**src/rtl/slv_guard_pkg.sv**
```systemverilog
// -----------------------------------------------------------------------------
// slv_guard_pkg
// Shared types and widths for the slave-guard recovery controller.
//   state_e  : recovery FSM state encoding (visible on state_o)
//   TIMER_W  : width of the shared phase down-counter
//   CNT_W    : width of the completed-recovery counter
//   sat_inc  : saturating increment for the recovery counter
// -----------------------------------------------------------------------------
package slv_guard_pkg;

  localparam int unsigned STATE_W = 3;
  localparam int unsigned TIMER_W = 16;
  localparam int unsigned CNT_W   = 8;

  localparam logic [CNT_W-1:0] CNT_MAX = '1;

  typedef enum logic [STATE_W-1:0] {
    ST_IDLE    = 3'd0,
    ST_ISOLATE = 3'd1,
    ST_RESET   = 3'd2,
    ST_SETTLE  = 3'd3,
    ST_RELEASE = 3'd4,
    ST_LOCKED  = 3'd5
  } state_e;

  function automatic logic [CNT_W-1:0] sat_inc(input logic [CNT_W-1:0] v);
    return (v == CNT_MAX) ? v : v + CNT_W'(1);
  endfunction

endpackage

```
**src/rtl/slv_guard_recovery_ctrl.sv**
```systemverilog
// -----------------------------------------------------------------------------
// slv_guard_recovery_ctrl
// Recovers a hung AXI subordinate: isolate the path, wait for drain (bounded
// by a timeout), pulse the subordinate reset, let it settle, then release.
// Locks out after MaxRecoveries completed recoveries until software clears.
//
// Ports
//   clk_i, rst_i    : clock, asynchronous active-high reset
//   guard_ena_i     : allows new recovery sequences to start
//   rst_req_i       : reset request level from the slave guard
//   isolated_i      : isolation stage reports path isolated and drained
//   sw_clear_i      : clears sticky flags; leaves LOCKED
//   isolate_o       : isolate request to the AXI isolation stage
//   slv_rst_o       : active-high subordinate reset
//   irq_o           : sticky recovery interrupt
//   iso_timeout_o   : sticky flag, isolation acknowledge never arrived
//   locked_o        : lockout active
//   busy_o          : controller not idle
//   state_o         : current FSM state
//   recov_cnt_o     : completed recoveries (saturating)
// -----------------------------------------------------------------------------
module slv_guard_recovery_ctrl
  import slv_guard_pkg::*;
#(
  parameter int unsigned RstCycles     = 16,
  parameter int unsigned SettleCycles  = 8,
  parameter int unsigned IsoTimeout    = 256,
  parameter int unsigned MaxRecoveries = 3
) (
  input  logic               clk_i,
  input  logic               rst_i,
  input  logic               guard_ena_i,
  input  logic               rst_req_i,
  input  logic               isolated_i,
  input  logic               sw_clear_i,
  output logic               isolate_o,
  output logic               slv_rst_o,
  output logic               irq_o,
  output logic               iso_timeout_o,
  output logic               locked_o,
  output logic               busy_o,
  output logic [STATE_W-1:0] state_o,
  output logic [CNT_W-1:0]   recov_cnt_o
);

  // Timer loads are "cycles - 1" so each phase lasts exactly the parameter.
  localparam logic [TIMER_W-1:0] ISO_LOAD    = TIMER_W'(IsoTimeout - 1);
  localparam logic [TIMER_W-1:0] RST_LOAD    = TIMER_W'(RstCycles - 1);
  localparam logic [TIMER_W-1:0] SETTLE_LOAD = TIMER_W'(SettleCycles - 1);
  localparam logic [CNT_W-1:0]   MAX_REC     = CNT_W'(MaxRecoveries);

  state_e             state_q, state_d;
  logic [TIMER_W-1:0] timer_q, timer_d;
  logic [CNT_W-1:0]   cnt_q, cnt_d;
  logic               irq_q, irq_d;
  logic               iso_to_q, iso_to_d;
  logic               isolate_q, isolate_d;
  logic               slv_rst_q, slv_rst_d;
  logic               locked_q, locked_d;
  logic               busy_q, busy_d;

  always_comb begin
    // NOTE: every variable gets a default before any branch so no path
    // leaves it unassigned, which would otherwise infer a latch.
    state_d  = state_q;
    timer_d  = timer_q;
    cnt_d    = cnt_q;
    irq_d    = irq_q;
    iso_to_d = iso_to_q;

    // Clear first; the set events in the case below overwrite it, so a
    // same-cycle set wins over the clear.
    if (sw_clear_i) begin
      irq_d    = 1'b0;
      iso_to_d = 1'b0;
    end

    unique case (state_q)
      ST_IDLE: begin
        if (rst_req_i && guard_ena_i) begin
          state_d = ST_ISOLATE;
          timer_d = ISO_LOAD;
          irq_d   = 1'b1;
        end
      end
      ST_ISOLATE: begin
        // Acknowledge is checked first so an ack on the last cycle is not
        // reported as a timeout.
        if (isolated_i) begin
          state_d = ST_RESET;
          timer_d = RST_LOAD;
        end else if (timer_q == '0) begin
          state_d  = ST_RESET;
          timer_d  = RST_LOAD;
          iso_to_d = 1'b1;
        end else begin
          timer_d = timer_q - TIMER_W'(1);
        end
      end
      ST_RESET: begin
        if (timer_q == '0) begin
          state_d = ST_SETTLE;
          timer_d = SETTLE_LOAD;
        end else begin
          timer_d = timer_q - TIMER_W'(1);
        end
      end
      ST_SETTLE: begin
        if (timer_q == '0) begin
          state_d = ST_RELEASE;
          cnt_d   = sat_inc(cnt_q);
        end else begin
          timer_d = timer_q - TIMER_W'(1);
        end
      end
      ST_RELEASE: begin
        // cnt_q already holds the count incremented on RELEASE entry.
        state_d = (cnt_q >= MAX_REC) ? ST_LOCKED : ST_IDLE;
      end
      ST_LOCKED: begin
        if (sw_clear_i) begin
          state_d = ST_IDLE;
          cnt_d   = '0;
        end
      end
      default: state_d = ST_IDLE;
    endcase

    // Outputs are decoded from the next state and registered, so they change
    // on the same edge as state_o.
    isolate_d = (state_d == ST_ISOLATE) || (state_d == ST_RESET) ||
                (state_d == ST_SETTLE)  || (state_d == ST_LOCKED);
    slv_rst_d = (state_d == ST_RESET);
    locked_d  = (state_d == ST_LOCKED);
    busy_d    = (state_d != ST_IDLE);
  end

  // NOTE: the asynchronous reset clears every flop, so slv_rst_o drops the
  // moment rst_i rises, even in the middle of a recovery.
  always_ff @(posedge clk_i or posedge rst_i) begin
    if (rst_i) begin
      state_q   <= ST_IDLE;
      timer_q   <= '0;
      cnt_q     <= '0;
      irq_q     <= 1'b0;
      iso_to_q  <= 1'b0;
      isolate_q <= 1'b0;
      slv_rst_q <= 1'b0;
      locked_q  <= 1'b0;
      busy_q    <= 1'b0;
    end else begin
      // NOTE: non-blocking assignments let every flop sample the pre-edge
      // values, independent of statement order.
      state_q   <= state_d;
      timer_q   <= timer_d;
      cnt_q     <= cnt_d;
      irq_q     <= irq_d;
      iso_to_q  <= iso_to_d;
      isolate_q <= isolate_d;
      slv_rst_q <= slv_rst_d;
      locked_q  <= locked_d;
      busy_q    <= busy_d;
    end
  end

  assign isolate_o     = isolate_q;
  assign slv_rst_o     = slv_rst_q;
  assign irq_o         = irq_q;
  assign iso_timeout_o = iso_to_q;
  assign locked_o      = locked_q;
  assign busy_o        = busy_q;
  assign state_o       = state_q;
  assign recov_cnt_o   = cnt_q;

endmodule

```
**config.mk**
```make
export PLATFORM = asap7
export DESIGN_NAME = slv_guard_recovery_ctrl
export DESIGN_NICKNAME = d
export VERILOG_FILES = /design/src/rtl/slv_guard_pkg.sv /design/src/rtl/slv_guard_recovery_ctrl.sv
export SDC_FILE = /design/constraint.sdc
export NUM_CORES = 1
export LEC_CHECK = 0
export BUFFER_PORTS_ARGS = -buffer_cell BUFx2_ASAP7_75t_R
export CAP_MARGIN = 10
export CORE_MARGIN = 2
export CORE_UTILIZATION = 48
export CORNER = TC
export DETAILED_ROUTE_END_ITERATION = 7
export PLACE_DENSITY = 0.71
export SYNTH_ARGS = -nofsm -noshare
export SYNTH_HDL_FRONTEND = slang
export SYNTH_SLANG_ARGS = --single-unit
```
**constraint.sdc**
```tcl
# times in ps, capacitances in fF
create_clock -name clk_i -period 700 [get_ports clk_i]
set_clock_uncertainty 20 [all_clocks]
set_input_delay 35 -clock clk_i [delete_from_list [all_inputs] [get_ports clk_i]]
set_output_delay 35 -clock clk_i [all_outputs]
set_load 5 [all_outputs]
```
# Word-level counts from Yosys, hierarchy flattened
# Index checks and enable logic that the tools add are counted.
totals:
  register_bits: 33
classes:
  n_eq_ne: 15
  n_addsub: 2
  muxes: 25
  n_reduce_logical: 11
  order_cmp: 1
op_table:
  columns: ["op", "n"]
  rows:
  - ["$mux 16", 5]
  - ["$pmux 16 s4", 1]
  - ["$mux 8", 3]
  - ["$mux 3", 7]
  - ["$pmux 3 s6", 1]
  - ["$logic_not 16->1", 1]
  - ["$pmux 8 s2", 1]
  - ["$sub 16x1->16 const B", 1]
  - ["$eq 3x2->1 const B", 4]
  - ["$ne 2x2->1 const B", 5]
  - ["$eq 3x3->1 const B", 3]
  - ["$add 8x1->8 const B", 1]
  - ["$eq 8x8->1 const B", 1]
  - ["$ge 8x2->1 const B", 1]
  - ["$mux 1", 7]
  - ["$eq 3x1->1 const B", 2]
  - ["$reduce_and 4->1", 1]
  - ["$reduce_bool 4->1", 1]
  - ["$logic_not 3->1", 1]
  - ["$logic_or 1x1->1", 3]
  - ["$reduce_and 3->1", 1]
  - ["$reduce_bool 3->1", 1]
  - ["$reduce_bool 2->1", 1]
  - ["$logic_and 1x1->1", 1]

# Logic depth before layout (Yosys ltp)
# Gate-level depths: netlist (run 1).
depth:
  depth_word: 8
  ltp_mapped: 8

# Worst setup path after synthesis (run 1)
# No wires, ideal clock.
synth_timing:
  path_type: "flip-flop to flip-flop"
  from: "reg timer_q[8]"
  to: "reg timer_q[7]"
  arrival_ps: 264.4
  setup_ps: 20.5
  setup_slack_ps: 395.2
  path_buffers: 2
  stages_incl_launch_ff: 8
  required_time_ps: 659.5
  synth_period_minus_slack_ps: 304.8
  path_cell_list: "DFFASRHQNx1 > AND4x1 > AND4x1 > BUFx6f > AOI21x1 > BUFx6f > OAI21x1 > AO221x2"
synth_between:
  elab_chain_cells: 4
synth_lines:
  columns: ["element", "line_no", "text"]
  rows:
  - ["start: declaration", "slv_guard_recovery_ctrl.sv:53", "logic [TIMER_W-1:0] timer_q, timer_d;"]
  - ["start signal: assignment", "slv_guard_recovery_ctrl.sv:155", "timer_q <= timer_d;"]
  - ["$logic_not 16->1 *", "slv_guard_recovery_ctrl.sv:92, slv_guard_recovery_ctrl.sv:101, slv_guard_recovery_ctrl.sv:109", null]
  - ["$mux 16", "slv_guard_recovery_ctrl.sv:92", "end else if (timer_q == '0) begin"]
  - ["$mux 16", "slv_guard_recovery_ctrl.sv:89", "if (isolated_i) begin"]
  - ["$pmux 16 s4", "slv_guard_recovery_ctrl.sv:78", "unique case (state_q)"]
# Mark *: on every way between the ends. The rest lies on a longest branch, timed or not.
# A chain may end at the register's enable or synchronous reset.

# Final worst setup path (run 1)
layout_timing:
  from: "reg timer_q[0]"
  to: "reg timer_q[10]"
layout_between:
  elab_chain_cells: 4
layout_lines:
  columns: ["element", "line_no"]
  rows:
  - ["$sub 16x1->16 / $logic_not 16->1 (equally long branches)", null]
  - ["$mux 16", "slv_guard_recovery_ctrl.sv:92"]
  - ["$mux 16", "slv_guard_recovery_ctrl.sv:89"]
  - ["$pmux 16 s4", "slv_guard_recovery_ctrl.sv:78"]
# Several ways; a longest one is shown, not always the timed one. The select of a mux whose other input is x is not followed.

==> results.py, run 1 <==
metrics = {
    "status": {
        "status": "completed",
    },
    "yosys": {
        "synth.distinct_cells": 36,
        "syn_area_per_cell_um2": 0.138,
        "syn_area_um2": 29.8,
        "synth-seq-cells": 33,
        "yosysSeqAreaShare_pct": 42.0,
        "yosysWarningCount": 1,
        "postSynthCellCount": 215,
    },
    "routing": {
        "ant_nets": 0,
        "vias_per_cell": 6.75,
        "drc_errors": 0,
        "routed_wl_um": 557,
        "wl_per_cell_um": 1.72,
        "vias": 2186,
        "drt-initial-drc-count": 89,
        "dr.pass1.iters": 4,
    },
    "hold_path": {
        "min_path_type": "primary input to register",
        "whs_endpoint": "irq_o",
        "min-delay-start": "sw_clear_i",
        "worstHoldPathCells": 4,
    },
    "global_routing": {
        "grt_pass1_vias": 1986,
        "grt_first_pass_wirelength_um": 922,
        "grt-ovfl-total": 0,
        "grt_util_all_layers_pct": 5.01,
        "grt_start_max_net_pins": 34,
    },
    "floorplan": {
        "design.core.area_um2": 58.8,
        "die_h_um": 11.9,
        "die_w_um": 11.9,
        "die_area_um2": 141,
        "num_io_pins": 23,
        "num_rows": 28,
        "initial_core_util_pct": 50.6,
    },
    "critical_path": {
        "rr_worst_depth": 5,
        "cp_max_fo": 11,
        "path_class": "register to register",
        "r2r_setup_slack_ps": 318,
        "arrival_ps": 396,
        "required_ps": 714,
        "critical_path.endpoint_type": "register",
        "crit_path_start_kind": "register",
        "r2r-start": "timer_q[0]",
        "r2r_end": "timer_q[10]",
    },
    "clock_network": {
        "cts.clk_slew.worst_paths_ps": 31,
        "cts_root_buffer": "BUFx2",
        "clock_path_buffers": 2,
        "cts_resized": 0,
        "numCtsBuffers": 5,
        "ctsHoldBuffers": 4,
        "cts_tree": "built",
        "worstSkewPairLatency_ps": 51,
        "htree_levels": 2,
        "cts.sinks": 33,
        "cts_setup_buffers": 0,
    },
    "place": {
        "hpwl_um": 417,
        "place_congestion": 0.568,
        "portBuffers": 22,
    },
    "sta": {
        "drv_slew": 0,
        "hold_viol": 0,
        "rsz0062_at_grt": "no",
        "clock.fmax_mhz": 2620,
        "finalCriticalPeriod_ps": 382,
        "report.final.setup_viol": 0,
        "max_slew_margin_pct": 59.0,
        "period_share_pct": 54.6,
        "tns_ps": 0,
        "max_slew.worst_pin.slew_ps": 131,
    },
    "power_and_ir_drop": {
        "ir_drop_mv": 1.32,
        "power_density_nw_per_um2": 6190,
        "leakage_nw": 24.2,
    },
    "flow_run": {
        "drv_cap": 0,
    },
    "finish": {
        "drive_gt1_share_pct": 25.0,
        "final.fill_count": 325,
        "nets": 274,
        "final_core_util_pct": 57.5,
        "syn_to_final_growth_pct": 13.5,
        "antenna_cells": 0,
    },
}
-- cell families (layout without fill, tap and decap cells) --
family	after synthesis	in the layout	share of synthesized area (%)
and+or+nand+nor	74	74	24.8
buffers and inverters	46	67	10.3
AOI/OAI and AO/OA	60	60	22.2
other	1	33	0.147
xor gates and xnor gates	1	1	0.539
DFF	33	33	42.0
-- registers in the layout (all words and copies together) (netlist names) --
| register | count |
|---|---|
| busy_o | 1 |
| irq_o | 1 |
| iso_timeout_o | 1 |
| isolate_o | 1 |
| locked_o | 1 |
| recov_cnt_o | 8 |
| slv_rst_o | 1 |
| state_o | 3 |
| timer_q | 16 |
-- cell type report --
class / instances / area [um^2] / area share [%]
Clock buffer: 7 / 0.612 / 1.81
Sequential cell: 33 / 12.5 / 37.0
Inverter: 33 / 1.47 / 4.36
Timing Repair Buffer: 27 / 1.98 / 5.87
Tap cell: 56 / 1.63 / 4.83
Tie cell: 33 / 1.44 / 4.27
Multi-Input combinational cell: 135 / 14.1 / 41.8
-- critical path: stages (launching register included) --
cell and delay [ps]:
DFFASRHQNx1 96, AND4x1 50, AND4x1 77, AOI21x1 66, AO21x1 43, OAI21x1 9
-- report_power, final --
group | total [mW] | internal, mW | switching (mW)
clock | 0.0317 | 0.0135 | 0.0183
combinational | 0.101 | 0.0416 | 0.0593
sequential | 0.0765 | 0.0583 | 0.0181
-- cell usage after synthesis, drive strengths merged --
library cell,n,area share (%)
AND2,6,1.8
AND3,14,4.1
AND4,15,5.2
AND5,3,1.8
AO21,21,6.3
AO221,7,3.6
AO32,4,1.6
AOI21,6,2.4
AOI22,1,0.49
BUF,13,5.4
DFFASRHQN,33,42
INV,33,4.9
NAND2,8,2.4
NAND3,1,0.54
NOR2,10,3.3
OA21,8,2.7
OA211,2,0.78
OAI21,10,3.9
OAI22,1,0.49
OR2,5,1.8
OR3,6,1.8
OR4,4,1.4
OR5,2,0.78
TIEHI,1,0.15
XOR2,1,0.54
-- routing by layer --
metal / global-route usage (%) / wire (um) / up-vias
M4: 2.37 / 54 / 18
M2: 10.6 / 202 / 1225
M6: 0 / 0 / 0
M7: 0 / 0 / -
M5: 1.40 / 17 / 0
M3: 10.1 / 283 / 114
M1: - / - / 829
-- per-stage QoR --
stage,instances,instance area (um^2),hold slack [ps],power (mW),setup WS [ps]
2_1_floorplan,247,31.2,9.73,0.178,395
3_3_place_gp,313,32.9,28.4,0.178,328
3_5_place_dp,313,32.9,28.7,0.179,321
4_1_cts,324,33.8,4.70,0.210,318
5_1_grt,324,33.8,6.18,0.218,305
6_report,324,33.8,5.96,0.209,318
-- worst max path at each step --
| stage | start | endpoint | slack (ps) | cells past startpoint |
|---|---|---|---|---|
| after floorplan | timer_q[8] | timer_q[7] | 395 | 7 |
| after global placement | timer_q[0] | timer_q[10] | 328 | 5 |
| after detailed placement | timer_q[0] | timer_q[10] | 321 | 5 |
| after CTS | timer_q[0] | timer_q[10] | 318 | 5 |
| after global routing | timer_q[0] | timer_q[10] | 305 | 5 |
| final | timer_q[0] | timer_q[10] | 318 | 5 |
-- cells in the final DEF (no fill, tap or decap), types with 5 or more instances in the layout --
| cell | Yosys | routed |
|---|---|---|
| AOI21x1 | 6 | 6 |
| AO21x1 | 19 | 19 |
| AND4x1 | 14 | 14 |
| DFFASRHQNx1 | 33 | 33 |
| AND3x1 | 14 | 14 |
| OAI21x1 | 10 | 10 |
| OR3x1 | 5 | 5 |
| OA21x2 | 8 | 8 |
| AND2x2 | 6 | 6 |
| INVx1 | 32 | 32 |
| NAND2x1 | 8 | 8 |
| TIEHIx1 | 1 | 33 |
| BUFx2 | 4 | 32 |
| NOR2x1 | 8 | 8 |
(Power assumes the default switching activity.)
==> run 2, diff against run 1 <==
--- a/config.mk
+++ b/config.mk
@@ -11,7 +11,7 @@
 export CORE_UTILIZATION = 48
 export CORNER = TC
 export DETAILED_ROUTE_END_ITERATION = 7
-export PLACE_DENSITY = 0.71
+export PLACE_DENSITY = 0.73
 export SYNTH_ARGS = -nofsm -noshare
 export SYNTH_HDL_FRONTEND = slang
 export SYNTH_SLANG_ARGS = --single-unit
==> constraint.sdc (replaced) <==
# times in ps, capacitances in fF
create_clock -name clk_i -period 320 [get_ports clk_i]
set_clock_uncertainty 20 [all_clocks]
set_input_delay 16 -clock clk_i [delete_from_list [all_inputs] [get_ports clk_i]]
set_output_delay 16 -clock clk_i [all_outputs]
set_load 5 [all_outputs]
==> run 2 against run 1 <==
  * Non-clock buffer count is 32 higher
  * Via count is 5.2% higher
  * Die area stayed put
  * Hold slack worse by 2.6 ps
  * Clock-buffer cell count stayed put
  * Sequential share of layout area is 2.9 points lower
  * Combinational power grew to 2.8 times the previous value
  * Fmax is 23% higher
  * Largest cell class unchanged
==> results.py, run 2 (synthesis gave the netlist of run 1 again) <==
metrics = {
    "status": {
        "status": "completed",
    },
    "floorplan": {
        "num_io_pins": 23,
        "num_rows": 28,
        "die_area_um2": 141,
        "die_h_um": 11.9,
        "design.core.area_um2": 58.8,
        "initial_core_util_pct": 50.6,
        "die_w_um": 11.9,
    },
    "power_and_ir_drop": {
        "design_power_total_mw": 0.499,
        "leakage_nw": 29.5,
        "power_density_nw_per_um2": 13600,
        "ir_drop_mv": 3.46,
    },
    "finish": {
        "multi_input_comb_area_um2": 14.2,
        "antenna_cells": 0,
        "top_register": "timer_q",
        "largest_register_ffs": 16,
        "fin_cells": 356,
        "nets": 306,
        "layout_common_cells": "BUFx2 (35), DFFASRHQNx1 (33), TIEHIx1 (33)",
        "drive_gt1_share_pct": 33.7,
        "final_common_cell": "BUFx2",
        "seqCellArea_um2": 12.5,
        "final.fill_count": 311,
        "syn_to_final_growth_pct": 23.3,
    },
    "routing": {
        "drt-m2-wl_um": 207,
        "dr.pass1.iters": 4,
        "ant_nets": 0,
        "vias_per_cell": 6.46,
        "wl_per_cell_um": 1.67,
        "vias": 2299,
        "drt-initial-drc-count": 46,
        "route.m3.wl_um": 310,
        "routed_wl_um": 595,
        "drc_errors": 0,
        "wl_m4_um": 59,
    },
    "critical_path": {
        "path_class": "register to register",
        "cp_max_fo": 7,
        "required_ps": 336,
        "critical_path.endpoint_type": "register",
        "arrival_ps": 327,
        "crit_path_start_kind": "register",
    },
    "sta": {
        "fin_ws_ps": 8.78,
        "max_slew.worst_pin.slew_ps": 102,
        "report.final.setup_viol": 0,
        "rsz0062_at_grt": "no",
        "tns_ps": 0,
        "drv_slew": 0,
        "clock.fmax_mhz": 3210,
        "period_share_pct": 97.3,
        "max_slew_margin_pct": 68.0,
        "hold_viol": 0,
        "finalCriticalPeriod_ps": 311,
    },
    "place": {
        "place_congestion": 0.560,
        "place_inst": 340,
        "portBuffers": 22,
        "pre_cts_ws_ps": -5.33,
        "hpwl_um": 455,
    },
    "clock_network": {
        "worstSkewPairLatency_ps": 51,
        "cts.sinks": 33,
        "cts_tree": "built",
        "numCtsBuffers": 5,
        "cts.clk_slew.worst_paths_ps": 30,
        "cts_root_buffer": "BUFx2",
        "htree_levels": 2,
        "clock_path_buffers": 2,
    },
    "global_routing": {
        "grt-ovfl-total": 0,
        "grt_start_max_net_pins": 34,
        "grt_first_pass_wirelength_um": 981,
        "grt_util_all_layers_pct": 5.38,
        "grt_pass1_vias": 2134,
    },
    "flow_run": {
        "drv_cap": 0,
    },
    "hold_path": {
        "min_path_type": "primary input to register",
    },
}
==> run 2: metal layers <==
layer / part of all wire, % / track usage [%]
M3: 52 / 11.4
M4: 9.9 / 2.28
M5: 3.0 / 1.45
M6: 0 / 0
M2: 35 / 11.0
M7: 0 / 0
==> run 2: repair_timing <==
action / in CTS / in global routing
setup buffers: 1 / 1
pin swaps: 1 / 0
gates resized for setup: 0 / 2
hold endpoints to repair: 38 / 0
hold buffers: 7 / 0
gates cloned: 0 / 0
endpoints found under the setup margin: 5 / 9
==> run 2: path summary, 6_finish.rpt <==
kind	to	slack (ps)	start	cells after the start
worst max-delay path	timer_q[14]	9	timer_q[1]	6
min in group asynchronous	recov_cnt_o[1]	9	rst_i	5
worst min-delay path	busy_o	3	rst_req_i	4
max in group asynchronous	busy_o	239	rst_i	5
worst max register to register	timer_q[14]	9	timer_q[1]	6
worst min register to register	timer_q[15]	34	timer_q[15]	1
==> run 2: critical path: stages (launching register included) <==
cell and delay (ps):
DFFASRHQNx1 65, BUFx3 29, AND5x2 48, AND4x2 47, AND4x1 42, AND3x1 27
AO21x2 17
==> run 2: final cells by class <==
class	count	area share [%]
Multi-Input combinational cell	135	38.6
Sequential cell	33	34.1
Timing Repair Buffer	59	13.2
Tap cell	56	4.45
Inverter	33	4.01
Tie cell	33	3.93
Clock buffer	7	1.67
==> run 2: power breakdown <==
part	internal, mW	leakage, nW	switching [mW]
Combinational	0.124	23.7	0.160
Sequential	0.127	5.16	0.0183
Clock	0.0294	0.648	0.0397
Total	0.281	29.5	0.218
==> run 2: metrics by stage <==
step | utilization, % | instance area, um^2 | hold slack (ps)
after CTS | 62.2 | 36.6 | 1.25
after global routing | 62.4 | 36.7 | 1.10
after global placement | 60.1 | 35.3 | 9.82
final | 62.4 | 36.7 | 3.34
after detailed placement | 60.1 | 35.3 | 10.0
after floorplan | - | 31.2 | -9.27
